--- config.mk ---
export PLATFORM = ihp-sg13g2
export DESIGN_NAME = moving_averager
export DESIGN_NICKNAME = d
export VERILOG_FILES = /design/src/rtl/dsp_pkg.sv /design/src/rtl/sample_ring.sv /design/src/rtl/moving_averager.sv
export SDC_FILE = /design/constraint.sdc
export NUM_CORES = 1
export LEC_CHECK = 0
export BUFFER_PORTS_ARGS = -buffer_cell sg13g2_buf_2
export CORE_MARGIN = 20
export CORE_UTILIZATION = 40
export DETAILED_ROUTE_END_ITERATION = 8
export PLACE_DENSITY = 0.68
export SYNTH_ARGS = -nofsm -noshare
export SYNTH_HDL_FRONTEND = slang
export SYNTH_SLANG_ARGS = --single-unit
--- constraint.sdc ---
create_clock -name clk -period 6.88 [get_ports clk]
set_clock_uncertainty 0.2 [all_clocks]
set_input_delay 0.688 -clock clk [delete_from_list [all_inputs] [get_ports clk]]
set_output_delay 0.688 -clock clk [all_outputs]
set_load 0.05 [all_outputs]
--- src/rtl/dsp_pkg.sv ---
// rtl/dsp_pkg.sv - shared DSP sizing helpers for the moving averager
package dsp_pkg;

   function automatic int depth(input int log2_depth);
      return 1 << log2_depth;
   endfunction

   // One extra bit per doubling of the window keeps the running sum from overflowing.
   function automatic int sum_width(input int data_w, input int log2_depth);
      return data_w + log2_depth;
   endfunction

endpackage

--- src/rtl/sample_ring.sv ---
// rtl/sample_ring.sv - circular sample buffer returning the slot about to be overwritten
module sample_ring
   import dsp_pkg::*;
#(
   parameter int DATA_W     = 8,
   parameter int LOG2_DEPTH = 4
) (
   input  logic              clk,
   input  logic              rst_n,
   input  logic              clear,
   input  logic              wr_en,
   input  logic [DATA_W-1:0] wr_data,
   output logic [DATA_W-1:0] oldest
);

   localparam int DEPTH = depth(LOG2_DEPTH);

   logic [LOG2_DEPTH-1:0] wr_ptr;
   logic [DATA_W-1:0]     mem [DEPTH];

   always_ff @(posedge clk or negedge rst_n) begin
      if (!rst_n)
         wr_ptr <= '0;
      else if (clear)
         wr_ptr <= '0;
      else if (wr_en)
         wr_ptr <= wr_ptr + 1'b1;
   end

   // Storage is never reset; the fill count in the parent masks stale slots.
   always_ff @(posedge clk) begin
      if (wr_en)
         mem[wr_ptr] <= wr_data;
   end

   assign oldest = mem[wr_ptr];

endmodule

--- src/rtl/moving_averager.sv ---
// rtl/moving_averager.sv - boxcar average of samples taken on NCO phase-bit toggles
module moving_averager
   import dsp_pkg::*;
#(
   parameter int DATA_W     = 8,
   parameter int LOG2_DEPTH = 4,
   parameter int PHASE_W    = 32,
   parameter int PHASE_BIT  = 29
) (
   input  logic                     clk,
   input  logic                     rst_n,
   input  logic [PHASE_W-1:0]       phase,
   input  logic signed [DATA_W-1:0] signal,
   input  logic                     enable,
   input  logic                     clear,
   output logic signed [DATA_W-1:0] filtered,
   output logic                     valid,
   output logic                     sample_stb
);

   localparam int DEPTH = depth(LOG2_DEPTH);
   localparam int SUM_W = sum_width(DATA_W, LOG2_DEPTH);
   localparam int CNT_W = LOG2_DEPTH + 1;
   localparam logic [CNT_W-1:0] FULL = CNT_W'(DEPTH);

   logic                    prev_bit;
   logic                    primed;
   logic                    phase_bit;
   logic                    sample_evt;
   logic                    accept;
   logic [DATA_W-1:0]       ring_oldest;
   logic [CNT_W-1:0]        count;
   logic signed [SUM_W-1:0] sum;
   logic signed [SUM_W-1:0] sum_next;
   logic signed [SUM_W-1:0] signal_ext;
   logic signed [SUM_W-1:0] oldest_ext;
   logic signed [SUM_W-1:0] avg_full;
   logic                    unused_phase;
   logic                    unused_avg;

   assign phase_bit    = phase[PHASE_BIT];
   assign unused_phase = ^phase;
   assign sample_evt   = primed && (phase_bit != prev_bit);
   assign accept       = sample_evt && enable && !clear;
   assign valid        = (count == FULL);

   // The first clock after reset only captures the phase bit, so no false event.
   always_ff @(posedge clk or negedge rst_n) begin
      if (!rst_n) begin
         prev_bit <= 1'b0;
         primed   <= 1'b0;
      end else begin
         prev_bit <= phase_bit;
         primed   <= 1'b1;
      end
   end

   sample_ring #(
      .DATA_W     (DATA_W),
      .LOG2_DEPTH (LOG2_DEPTH)
   ) u_ring (
      .clk     (clk),
      .rst_n   (rst_n),
      .clear   (clear),
      .wr_en   (accept),
      .wr_data (signal),
      .oldest  (ring_oldest)
   );

   always_comb begin
      signal_ext = {{LOG2_DEPTH{signal[DATA_W-1]}}, signal};
      oldest_ext = '0;
      if (valid)
         oldest_ext = {{LOG2_DEPTH{ring_oldest[DATA_W-1]}}, ring_oldest};
      sum_next = sum + signal_ext - oldest_ext;
      avg_full = sum_next >>> LOG2_DEPTH;
   end

   assign unused_avg = ^avg_full[SUM_W-1:DATA_W];

   always_ff @(posedge clk or negedge rst_n) begin
      if (!rst_n) begin
         sum        <= '0;
         count      <= '0;
         filtered   <= '0;
         sample_stb <= 1'b0;
      end else if (clear) begin
         sum        <= '0;
         count      <= '0;
         filtered   <= '0;
         sample_stb <= 1'b0;
      end else begin
         sample_stb <= accept;
         if (accept) begin
            sum      <= sum_next;
            filtered <= avg_full[DATA_W-1:0];
            if (count != FULL)
               count <= count + CNT_W'(1);
         end
      end
   end

endmodule

==> results.json, run 1 <==
{
  "grt_max_degree": 17,
  "switching_share_pct": 17.34,
  "n_antenna_cell": 0,
  "combPwrFrac_pct": 7.8,
  "fin_crit_ns": 3.871,
  "cts-root-buf": "buf_8",
  "synth_top_area_share_pct": 48.60,
  "metal2Wirelength_mm": 13.82,
  "cts-htree-levels": 5,
  "timing.fmax_mhz": 258.4,
  "place_inst": 889,
  "avgSynthCellArea_um2": 20.27,
  "via_count": 5841,
  "fillers": 2114,
  "status": "complete, but fails checks",
  "synthXorXnorAreaFrac_pct": 3.221,
  "min_to": "u_ring.mem[2][5]",
  "die-area_mm2": 0.05556,
  "clkTransAtPathRegs_ns": 0.03,
  "cp-start-kind": "flip-flop",
  "r2r_end": "filtered[6]",
  "drt_first_pass_iters": 7,
  "min_from": "u_ring.mem[2][5]",
  "io_pins": 54,
  "required_ns": 6.93,
  "port_buffers": 22,
  "max-cap-violations": 0,
  "ys_types": 37,
  "fin_total_pwr_uw": 2446,
  "critPathSlowestCell": "a221oi_1",
  "post_cts_resized": 0,
  "dpl.hpwl_mm": 18.91,
  "yosys-top-cells-area": "dfrbpq_1, mux2_1, mux4_1, nand2_1, o21ai_1",
  "ant_nets": 0,
  "hold_class": "reg2reg",
  "yosysWarnings": 1,
  "wl_metal4_um": 623,
  "worstPathMaxFanout": 8,
  "sequentialPowerShare_pct": 51.3,
  "drt-total-wl_mm": 26.15,
  "rsz0062_at_grt": "no",
  "finalNetCount": 984,
  "cts-hold-fix-buffers": 0,
  "cpMostUsedCell": "buf_1",
  "peakVddDrop_uv": 1343,
  "final_cell_mix": "dfrbpq_1, tiehi, mux2_1",
  "area_growth_pct": 14.64,
  "cts_made_buffers": 49,
  "power.leakage_uw": 1.365,
  "clockPowerShare_pct": 40.9,
  "cp.arrival_ns": 3.92,
  "rr_worst_depth": 16,
  "synth_area_mm2": 0.01532,
  "dieHeight_um": 235.7,
  "synth_compound_area_share_pct": 5.918,
  "grt_pass1_wl_mm": 41.24,
  "layout_commonest_cell": "dfrbpq_1",
  "fin_cells": 946,
  "cp-end-kind": "flip-flop",
  "clk_path_buf_depth": 3,
  "cp_cell_sequence": "buf_1 -> buf_1 -> buf_1 -> mux4_1 -> mux2_1 -> a22oi_1 -> xnor2_1 -> a21o_1 -> a221oi_1 -> nand3_1 -> nand4_1 -> buf_1 -> a21oi_1 -> or3_1 -> a22oi_1 -> mux2_1",
  "synth_mux_area_share_pct": 23.14,
  "initial_utilization_pct": 40.68,
  "ys_ff_latch": 152,
  "clock_sinks": 152,
  "setup_violations": 0,
  "synth_cells": 756,
  "gr-total-overflow": 0,
  "pwr_density_cell_mw_per_mm2": 139.2,
  "dr.first_iter.drc_count": 292,
  "drive_gt1_share_pct": 8.774,
  "grt_antenna_before_repair": 0,
  "path_delay_family": "buffers and inverters",
  "max_slew_margin_pct": 62.79,
  "final_util_pct": 46.63,
  "routed_via_density": 6.174,
  "clk_latency_ns": 0.37,
  "critical-path-max-stage-delay_ns": 0.39,
  "nWellTaps": 0,
  "core-area_mm2": 0.03766,
  "violations": "max-fanout violations",
  "final.period_utilization_pct": 56.26,
  "cp-startpoint": "u_ring.wr_ptr[1]",
  "grt_usage_pct": 6.435,
  "intPower_uw": 2020,
  "crit_type": "reg2reg",
  "wl_per_cell_um": 27.64,
  "drv_slew": 0,
  "p_switching_uw": 424.0,
  "die_w_um": 235.7,
  "reg2reg_slack_ns": 3.01,
  "finalWeightedCongestion": 0.4531,
  "drc": 0,
  "worst_pin_slew_ns": 0.9329,
  "ys_seq_area_share_pct": 48.60,
  "cts_setup_buffers": 0,
  "crit_buf_inv": 4,
  "rows": 51,
  "cts_tree": "built",
  "wl_metal3_mm": 11.71,
  "synth_area_leader_cell": "dfrbpq_1",
  "grt_pass1_vias": 6192,
  "worstHoldPathCells": 2,
  "synth-simple-area-share_pct": 12.48,
  "reg2reg_from": "u_ring.wr_ptr[1]",
  "hold_violations": 0,
  "synth_comb_area_leader": "multiplexers",
  "finalSetupTns_ns": 0,
  "drv_fanout": 1
}
stage by stage:
| stage | setup slack (ns) | instance area, um^2 | hold WS, ns |
|---|---|---|---|
| 6_report | 3.009 | 17560 | 0.08325 |
| 5_1_grt | 2.734 | 17560 | 0.09937 |
| 2_1_floorplan | 4.187 | 16250 | 0.06218 |
| 3_3_place_gp | 3.091 | 16020 | 0.07179 |
| 3_5_place_dp | 3.040 | 16020 | 0.07726 |
| 4_1_cts | 3.038 | 17560 | 0.08436 |
Yosys cell counts, drive strengths merged:
cell type    n
nand3       32
xnor2       24
xor2        10
a221oi       6
or2          5
nor2        52
a22oi       13
o21ai       44
nor3        15
inv         19
nand2       59
nor2b        7
dfrbpq     152
and2         7
tiehi        1
mux2       130
nor4         7
or3          5
a21o         7
buf         79
nand2b       6
or4          2
and4         3
a21oi       21
nand4       10
nand3b       4
mux4        31
and3         5
power by group through the flow:
| stage | clock network, uW | registers (uW) | logic, uW |
|---|---|---|---|
| after global placement | 0 | 1260 | 186 |
| after global routing | 1050 | 1260 | 208 |
| after detailed placement | 0 | 1260 | 188 |
| after CTS | 1010 | 1250 | 189 |
| final | 1000 | 1250 | 190 |
| after floorplan | 0 | 1260 | 161 |
worst max path at each step:
stage | endpoint | slack, ns | cells past startpoint
finish | filtered[6] | 3.01 | 16
global route | filtered[6] | 2.73 | 16
CTS | filtered[6] | 3.04 | 16
detailed placement | filtered[6] | 3.04 | 16
global placement | filtered[6] | 3.09 | 16
floorplan | filtered[6] | 4.19 | 15
worst reg2reg max path, delay by kind of cell, from the launching register on:
kind,cells,stage delay [ns]
XOR/XNOR,1,0.14
AND/OR/NAND/NOR,3,0.53
AO/OA/AOI/OAI,5,0.90
buffers and inverters,4,0.94
multiplexers,3,0.67
flip-flops,1,0.38
metal layers:
layer,vias up,share of wire (%),global-route usage [%]
Metal1,3067,-,-
Metal5,-,0,0
Metal4,0,2.4,0.01583
Metal2,2682,53,15.92
Metal3,92,45,10.39
area by class of cell:
cell class	count	area (um^2)	area share (%)
inverter	19	125.2	0.7128
clock inverter	8	43.55	0.2479
tie	129	936.2	5.331
sequential	152	7446	42.40
clock buffer	49	1504	8.564
multi-input combinational	505	6858	39.05
timing repair buffer	84	649.6	3.698
logic make-up (layout without fill, tap and decap cells):
logic type | Yosys count | count (layout)
other | 1 | 129
multiplexers | 161 | 161
AO/OA/AOI/OAI | 91 | 91
flip-flops | 152 | 152
AND/OR/NAND/NOR | 219 | 219
buffers and inverters | 98 | 160
XOR/XNOR | 34 | 34
sequential cells by signal (all words and copies together), names as in the netlist:
signal / count
count: 5
filtered: 8
prev_bit: 1
primed: 1
sample_stb: 1
sum: 4
u_ring.mem: 128
u_ring.wr_ptr: 4
Note: power is estimated with default switching activity, not from simulation.
==> run 2: changes to the inputs <==
==> constraint.sdc (replaced) <==
create_clock -name clk -period 3.7 [get_ports clk]
set_clock_uncertainty 0.2 [all_clocks]
set_input_delay 0.37 -clock clk [delete_from_list [all_inputs] [get_ports clk]]
set_output_delay 0.37 -clock clk [all_outputs]
set_load 0.05 [all_outputs]
==> run 2 against run 1 <==
Net effect:
- the run still ends with max-fanout violations unresolved
- via count is 0.19% lower
- core utilization up 0.26 points
- largest power group unchanged
- clock power up 87%
- global-route usage about the same
- maximum frequency increased by 21%
- clock-buffer cell count is the same
- critical path depth down 3
- total power increased by 86%
- critical path type unchanged
- largest cell class unchanged
==> results.json, run 2 (synthesized netlist as in run 1, its figures left out) <==
{
  "status": "complete, but fails checks",
  "violations": "max-fanout violations",
  "cts_made_buffers": 49,
  "dr.first_iter.drc_count": 295,
  "die_w_um": 235.7,
  "drive_gt1_share_pct": 9.224,
  "sequentialPowerShare_pct": 51.3,
  "clock_sinks": 152,
  "nWellTaps": 0,
  "grt_antenna_before_repair": 0,
  "wl_metal3_mm": 11.62,
  "setup_violations": 0,
  "crit_type": "reg2reg",
  "drv_fanout": 1,
  "power.leakage_uw": 1.362,
  "dpl.hpwl_mm": 19.04,
  "final_cell_mix": "dfrbpq_1, tiehi, mux2_1",
  "grt_pass1_vias": 6148,
  "n_antenna_cell": 0,
  "cts-hold-fix-buffers": 2,
  "timing.fmax_mhz": 311.3,
  "fin_total_pwr_uw": 4556,
  "final.period_utilization_pct": 86.81,
  "rows": 51,
  "switching_share_pct": 17.46,
  "finalSetupTns_ns": 0,
  "drt-total-wl_mm": 26.43,
  "routed_via_density": 6.111,
  "initial_utilization_pct": 40.68,
  "cts_tree": "built",
  "via_count": 5830,
  "path_delay_family": "compound AO/OA/AOI/OAI gates",
  "top_register": "u_ring.mem",
  "clk_path_buf_depth": 3,
  "intPower_uw": 3759,
  "largest_register_ffs": 128,
  "core-area_mm2": 0.03766,
  "io_pins": 54,
  "area_growth_pct": 15.29,
  "max_slew_margin_pct": 74.40,
  "combPwrFrac_pct": 7.7,
  "finalNetCount": 992,
  "crit_buf_inv": 1,
  "reg2reg_slack_ns": 0.49,
  "rsz0062_at_grt": "no",
  "grt_usage_pct": 6.477,
  "wl_metal4_um": 690,
  "port_buffers": 22,
  "dieHeight_um": 235.7,
  "drc": 0,
  "grt_max_degree": 17,
  "required_ns": 3.76,
  "critPathSlowestCell": "a221oi_1",
  "largest_registers": "u_ring.mem: 128 flops, filtered: 8 flops, count: 5 flops",
  "clk_latency_ns": 0.37,
  "layout_commonest_cell": "dfrbpq_1",
  "worstPathMaxFanout": 7,
  "top_layer": "Metal4",
  "drv_slew": 0,
  "ant_nets": 0,
  "post_cts_resized": 0,
  "cts-htree-levels": 5,
  "p_switching_uw": 795.2,
  "cp.arrival_ns": 3.27,
  "cts_setup_buffers": 0,
  "gr-total-overflow": 0,
  "wl_per_cell_um": 27.71,
  "cp_cell_sequence": "buf_1 -> mux4_1 -> mux2_1 -> a22oi_1 -> nand3_1 -> a21o_1 -> a221oi_1 -> nand3_1 -> nand4_1 -> a21oi_1 -> or3_1 -> a22oi_1 -> mux2_1",
  "critical-path-max-stage-delay_ns": 0.38,
  "die-area_mm2": 0.05556,
  "cts-root-buf": "buf_8",
  "max-cap-violations": 0,
  "metal2Wirelength_mm": 14.12,
  "hold_class": "in2async",
  "cp-start-kind": "flip-flop",
  "grt_pass1_wl_mm": 41.10,
  "clkTransAtPathRegs_ns": 0.03,
  "finalWeightedCongestion": 0.4540,
  "pwr_density_cell_mw_per_mm2": 257.9,
  "hold_violations": 0,
  "worst_pin_slew_ns": 0.6418,
  "peakVddDrop_uv": 7592,
  "cp-end-kind": "flip-flop",
  "drt_first_pass_iters": 4,
  "clockPowerShare_pct": 41.0,
  "fin_crit_ns": 3.212
}
-- run 2: path summary, 6_finish.rpt --
check,startpoint,end,depth (start not counted)
min,rst_n,filtered[6],1
min reg2reg,u_ring.mem[14][2],u_ring.mem[14][2],2
max reg2reg,u_ring.wr_ptr[0],filtered[6],13
max,u_ring.wr_ptr[0],filtered[6],13
max in group asynchronous,rst_n,count[2],3
min in group clk,signal[3],u_ring.mem[9][3],2
-- run 2: layout make-up --
cell class / count / area [um^2]
clock inverters: 8 / 43.55
inverters: 19 / 125.2
clock buffers: 49 / 1504
flip-flops and latches: 152 / 7446
repair buffers: 92 / 749.3
multi-input cells: 505 / 6858
fillers: 2108 / 20000
tie cells: 129 / 936.2
-- run 2: metrics by stage --
| step | setup slack, ns | area (um^2) | utilization (%) | hold slack, ns | instances |
|---|---|---|---|---|---|
| after detailed placement | 0.4898 | 16080 | 42.70 | 0.07729 | 895 |
| final | 0.4881 | 17660 | 46.90 | 0.03497 | 954 |
| after floorplan | 1.212 | 16250 | - | 0.06218 | 884 |
| after global routing | 0.2465 | 17660 | 46.90 | 0.006700 | 954 |
| after global placement | 0.5092 | 16080 | 42.70 | 0.07172 | 895 |
| after CTS | 0.4740 | 17660 | 46.90 | 0.01520 | 954 |
-- run 2: power by group through the flow --
| stage | clock [uW] | sequential, uW | combinational, uW |
|---|---|---|---|
| after floorplan | 0 | 2340 | 300 |
| after global placement | 0 | 2350 | 344 |
| after detailed placement | 0 | 2350 | 348 |
| after CTS | 1880 | 2340 | 351 |
| after global routing | 1960 | 2340 | 387 |
| final | 1870 | 2340 | 352 |
-- run 2: per-layer routing --
layer   vias to the layer above  track usage [%]
Metal4                        0         0.007916
Metal1                     3085                -
Metal3                      104            10.16
Metal5                        -                0
Metal2                     2641            16.41
-- run 2: worst reg2reg max path, delay by kind of cell (launching register included) --
kind	cells	stage delay, ns
simple gates	4	0.73
buf+inv	1	0.25
mux	3	0.62
flops	1	0.37
compound gates	5	0.93
==> run 3: changes to the inputs <==
--- a/config.mk
+++ b/config.mk
@@ -5,6 +5,7 @@
 export SDC_FILE = /design/constraint.sdc
 export NUM_CORES = 1
 export LEC_CHECK = 0
+export ABC_AREA = 1
 export BUFFER_PORTS_ARGS = -buffer_cell sg13g2_buf_2
 export CORE_MARGIN = 20
 export CORE_UTILIZATION = 40
==> run 3 against run 2 <==
Net effect:
- the run still ends with max-fanout violations unresolved
- critical path depth increased by 16
- synthesized area down 11%
- first-iteration DRC count shrank 0.68%
- combinational power down 38%
- wire length decreased by 6.6%
- clock-buffer cell count unchanged
==> results.json, run 3 <==
{
  "status": "complete, but fails checks",
  "violations": "max-fanout violations",
  "grt_pass1_wl_mm": 40.10,
  "cts_tree": "built",
  "power.leakage_uw": 1.152,
  "synth_area_mm2": 0.01360,
  "fin_area_mm2": 0.01625,
  "postPlaceCellArea_mm2": 0.01467,
  "yosysWarnings": 1,
  "max-cap-violations": 0,
  "cp-start-kind": "flip-flop",
  "synth_comb_area_leader": "simple AND/OR/NAND/NOR gates",
  "clkTransAtPathRegs_ns": 0.02,
  "worst_pin_slew_ns": 0.4509,
  "finalNetCount": 1116,
  "ys_ff_latch": 152,
  "fin_crit_ns": 3.110,
  "die_w_um": 224.4,
  "worstPathMaxFanout": 8,
  "dieHeight_um": 224.4,
  "cp-end-kind": "flip-flop",
  "synth_cells": 854,
  "drive_gt1_share_pct": 9.369,
  "grt_antenna_before_repair": 0,
  "hold_class": "in2reg",
  "finalSetupTns_ns": 0,
  "setup_violations": 0,
  "port_buffers": 22,
  "pwr_density_cell_mw_per_mm2": 268.8,
  "drv_fanout": 1,
  "dpl.hpwl_mm": 18.50,
  "io_pins": 54,
  "final.period_utilization_pct": 84.07,
  "grt_max_degree": 17,
  "required_ns": 3.75,
  "synth_top_area_share_pct": 54.77,
  "largest_register_ffs": 128,
  "holdWs_ns": 0.02211,
  "clk_latency_ns": 0.37,
  "synth_most_common_cell": "nand2_1",
  "synth_compound_area_share_pct": 17.19,
  "grt_usage_pct": 6.690,
  "synthXorXnorAreaFrac_pct": 1.708,
  "clk_path_buf_depth": 3,
  "via_count": 6262,
  "yosys-top-cells-area": "dfrbpq_1, nand2_1, o21ai_1, a22oi_1, a21oi_1",
  "ys_types": 30,
  "finalWeightedCongestion": 0.4827,
  "critPathSlowestCell": "dfrbpq_1",
  "synth-simple-area-share_pct": 19.61,
  "synthTopCellsByCount": "nand2_1, dfrbpq_1, o21ai_1",
  "avgSynthCellArea_um2": 15.92,
  "rsz0062_at_grt": "no",
  "post_cts_resized": 0,
  "drc": 0,
  "hold_violations": 0,
  "wl_per_cell_um": 22.91,
  "crit_type": "reg2reg",
  "final_cell_mix": "nand2_1, dfrbpq_1, o21ai_1",
  "n_antenna_cell": 0,
  "largest_registers": "u_ring.mem: 128 flops, filtered: 8 flops, count: 5 flops",
  "nWellTaps": 0,
  "cts-hold-fix-buffers": 2,
  "cts_made_buffers": 49,
  "drt-total-wl_mm": 24.69,
  "grt_pass1_vias": 6468,
  "drv_slew": 0,
  "clock_sinks": 152,
  "ys.flop_type": "dfrbpq_1",
  "peakVddDrop_uv": 2862,
  "ys_seq_area_share_pct": 54.77,
  "drt_first_pass_iters": 4,
  "cp.arrival_ns": 3.16,
  "cts-root-buf": "buf_8",
  "rows": 48,
  "critical-path-max-stage-delay_ns": 0.29,
  "synth_area_leader_cell": "dfrbpq_1",
  "core-area_mm2": 0.03336,
  "ant_nets": 0,
  "top_register": "u_ring.mem",
  "gr-total-overflow": 0,
  "dr.first_iter.drc_count": 293,
  "initial_utilization_pct": 40.76,
  "cts-htree-levels": 5,
  "die-area_mm2": 0.05034,
  "layout_commonest_cell": "nand2_1",
  "synth_mux_area_share_pct": 0,
  "routed_via_density": 5.809,
  "max_slew_margin_pct": 82.02,
  "area_growth_pct": 19.51,
  "timing.fmax_mhz": 321.5,
  "cts_setup_buffers": 0
}
## run 3: cell types whose count changed after synthesis, sizes merged, moves of 7 or more
cell / previous run / this run
a21o: 7 / 0
a21oi: 21 / 54
a22oi: 13 / 56
buf: 79 / 64
inv: 19 / 45
mux2: 130 / 0
mux4: 31 / 0
nand2: 59 / 191
nand3: 32 / 39
nand4: 10 / 1
o21ai: 44 / 136
xnor2: 24 / 15
xor2: 10 / 1
## run 3: through the flow
step	worst slack [ns]	total power [uW]	utilization (%)	std cells
CTS	0.5819	4385	48.72	1078
floorplan	1.391	2471	-	982
global route	0.2688	4497	48.72	1078
global placement	0.6642	2520	43.98	1019
detailed placement	0.6147	2523	43.98	1019
finish	0.5895	4369	48.72	1078
## run 3: critical path: cells and delay by family (launching register included)
kind                   cells  cell delay, ns
AO/OA/AOI/OAI              2            0.25
flip-flops                 1            0.29
AND/OR/NAND/NOR           24            1.73
buffers and inverters      3            0.54
## run 3: final cells by class
type	instances	area, um^2
inverters	45	277.6
repair buffers	103	805.6
multi-input cells	592	5236
tie cells	129	936.2
flip-flops and latches	152	7446
clock inverters	8	43.55
fillers	1951	17110
clock buffers	49	1504
## run 3: routing by layer
layer   routed length, um  global-route usage, %  vias to the layer above
Metal3              11220                  11.08                      105
Metal2              12780                  16.19                     2847
Metal4                690                      0                        0
Metal5                  0                      0                        -
Metal1                  -                      -                     3310
## run 3: cells by family after synthesis
group,Yosys count
buffers and inverters,109
other,1
and+or+nand+nor,330
xor gates and xnor gates,16
AOI/OAI and AO/OA,246
DFF,152
## run 3: final timing paths
check,from,to,slack [ns],depth (start not counted)
setup reg to reg,u_ring.wr_ptr[0],filtered[7],0.59,29
setup / recovery,u_ring.wr_ptr[0],filtered[7],0.59,29
min in group asynchronous,rst_n,sum[0],0.37,2
max in group asynchronous,rst_n,filtered[2],2.37,4
hold reg to reg,count[4],count[4],0.09,1
hold / removal,signal[5],u_ring.mem[15][5],0.02,3
## run 3: where the power goes
part | switching [uW] | internal, uW
combinational | 142 | 74.7
sequential | 15.2 | 2280
clock | 570 | 1290
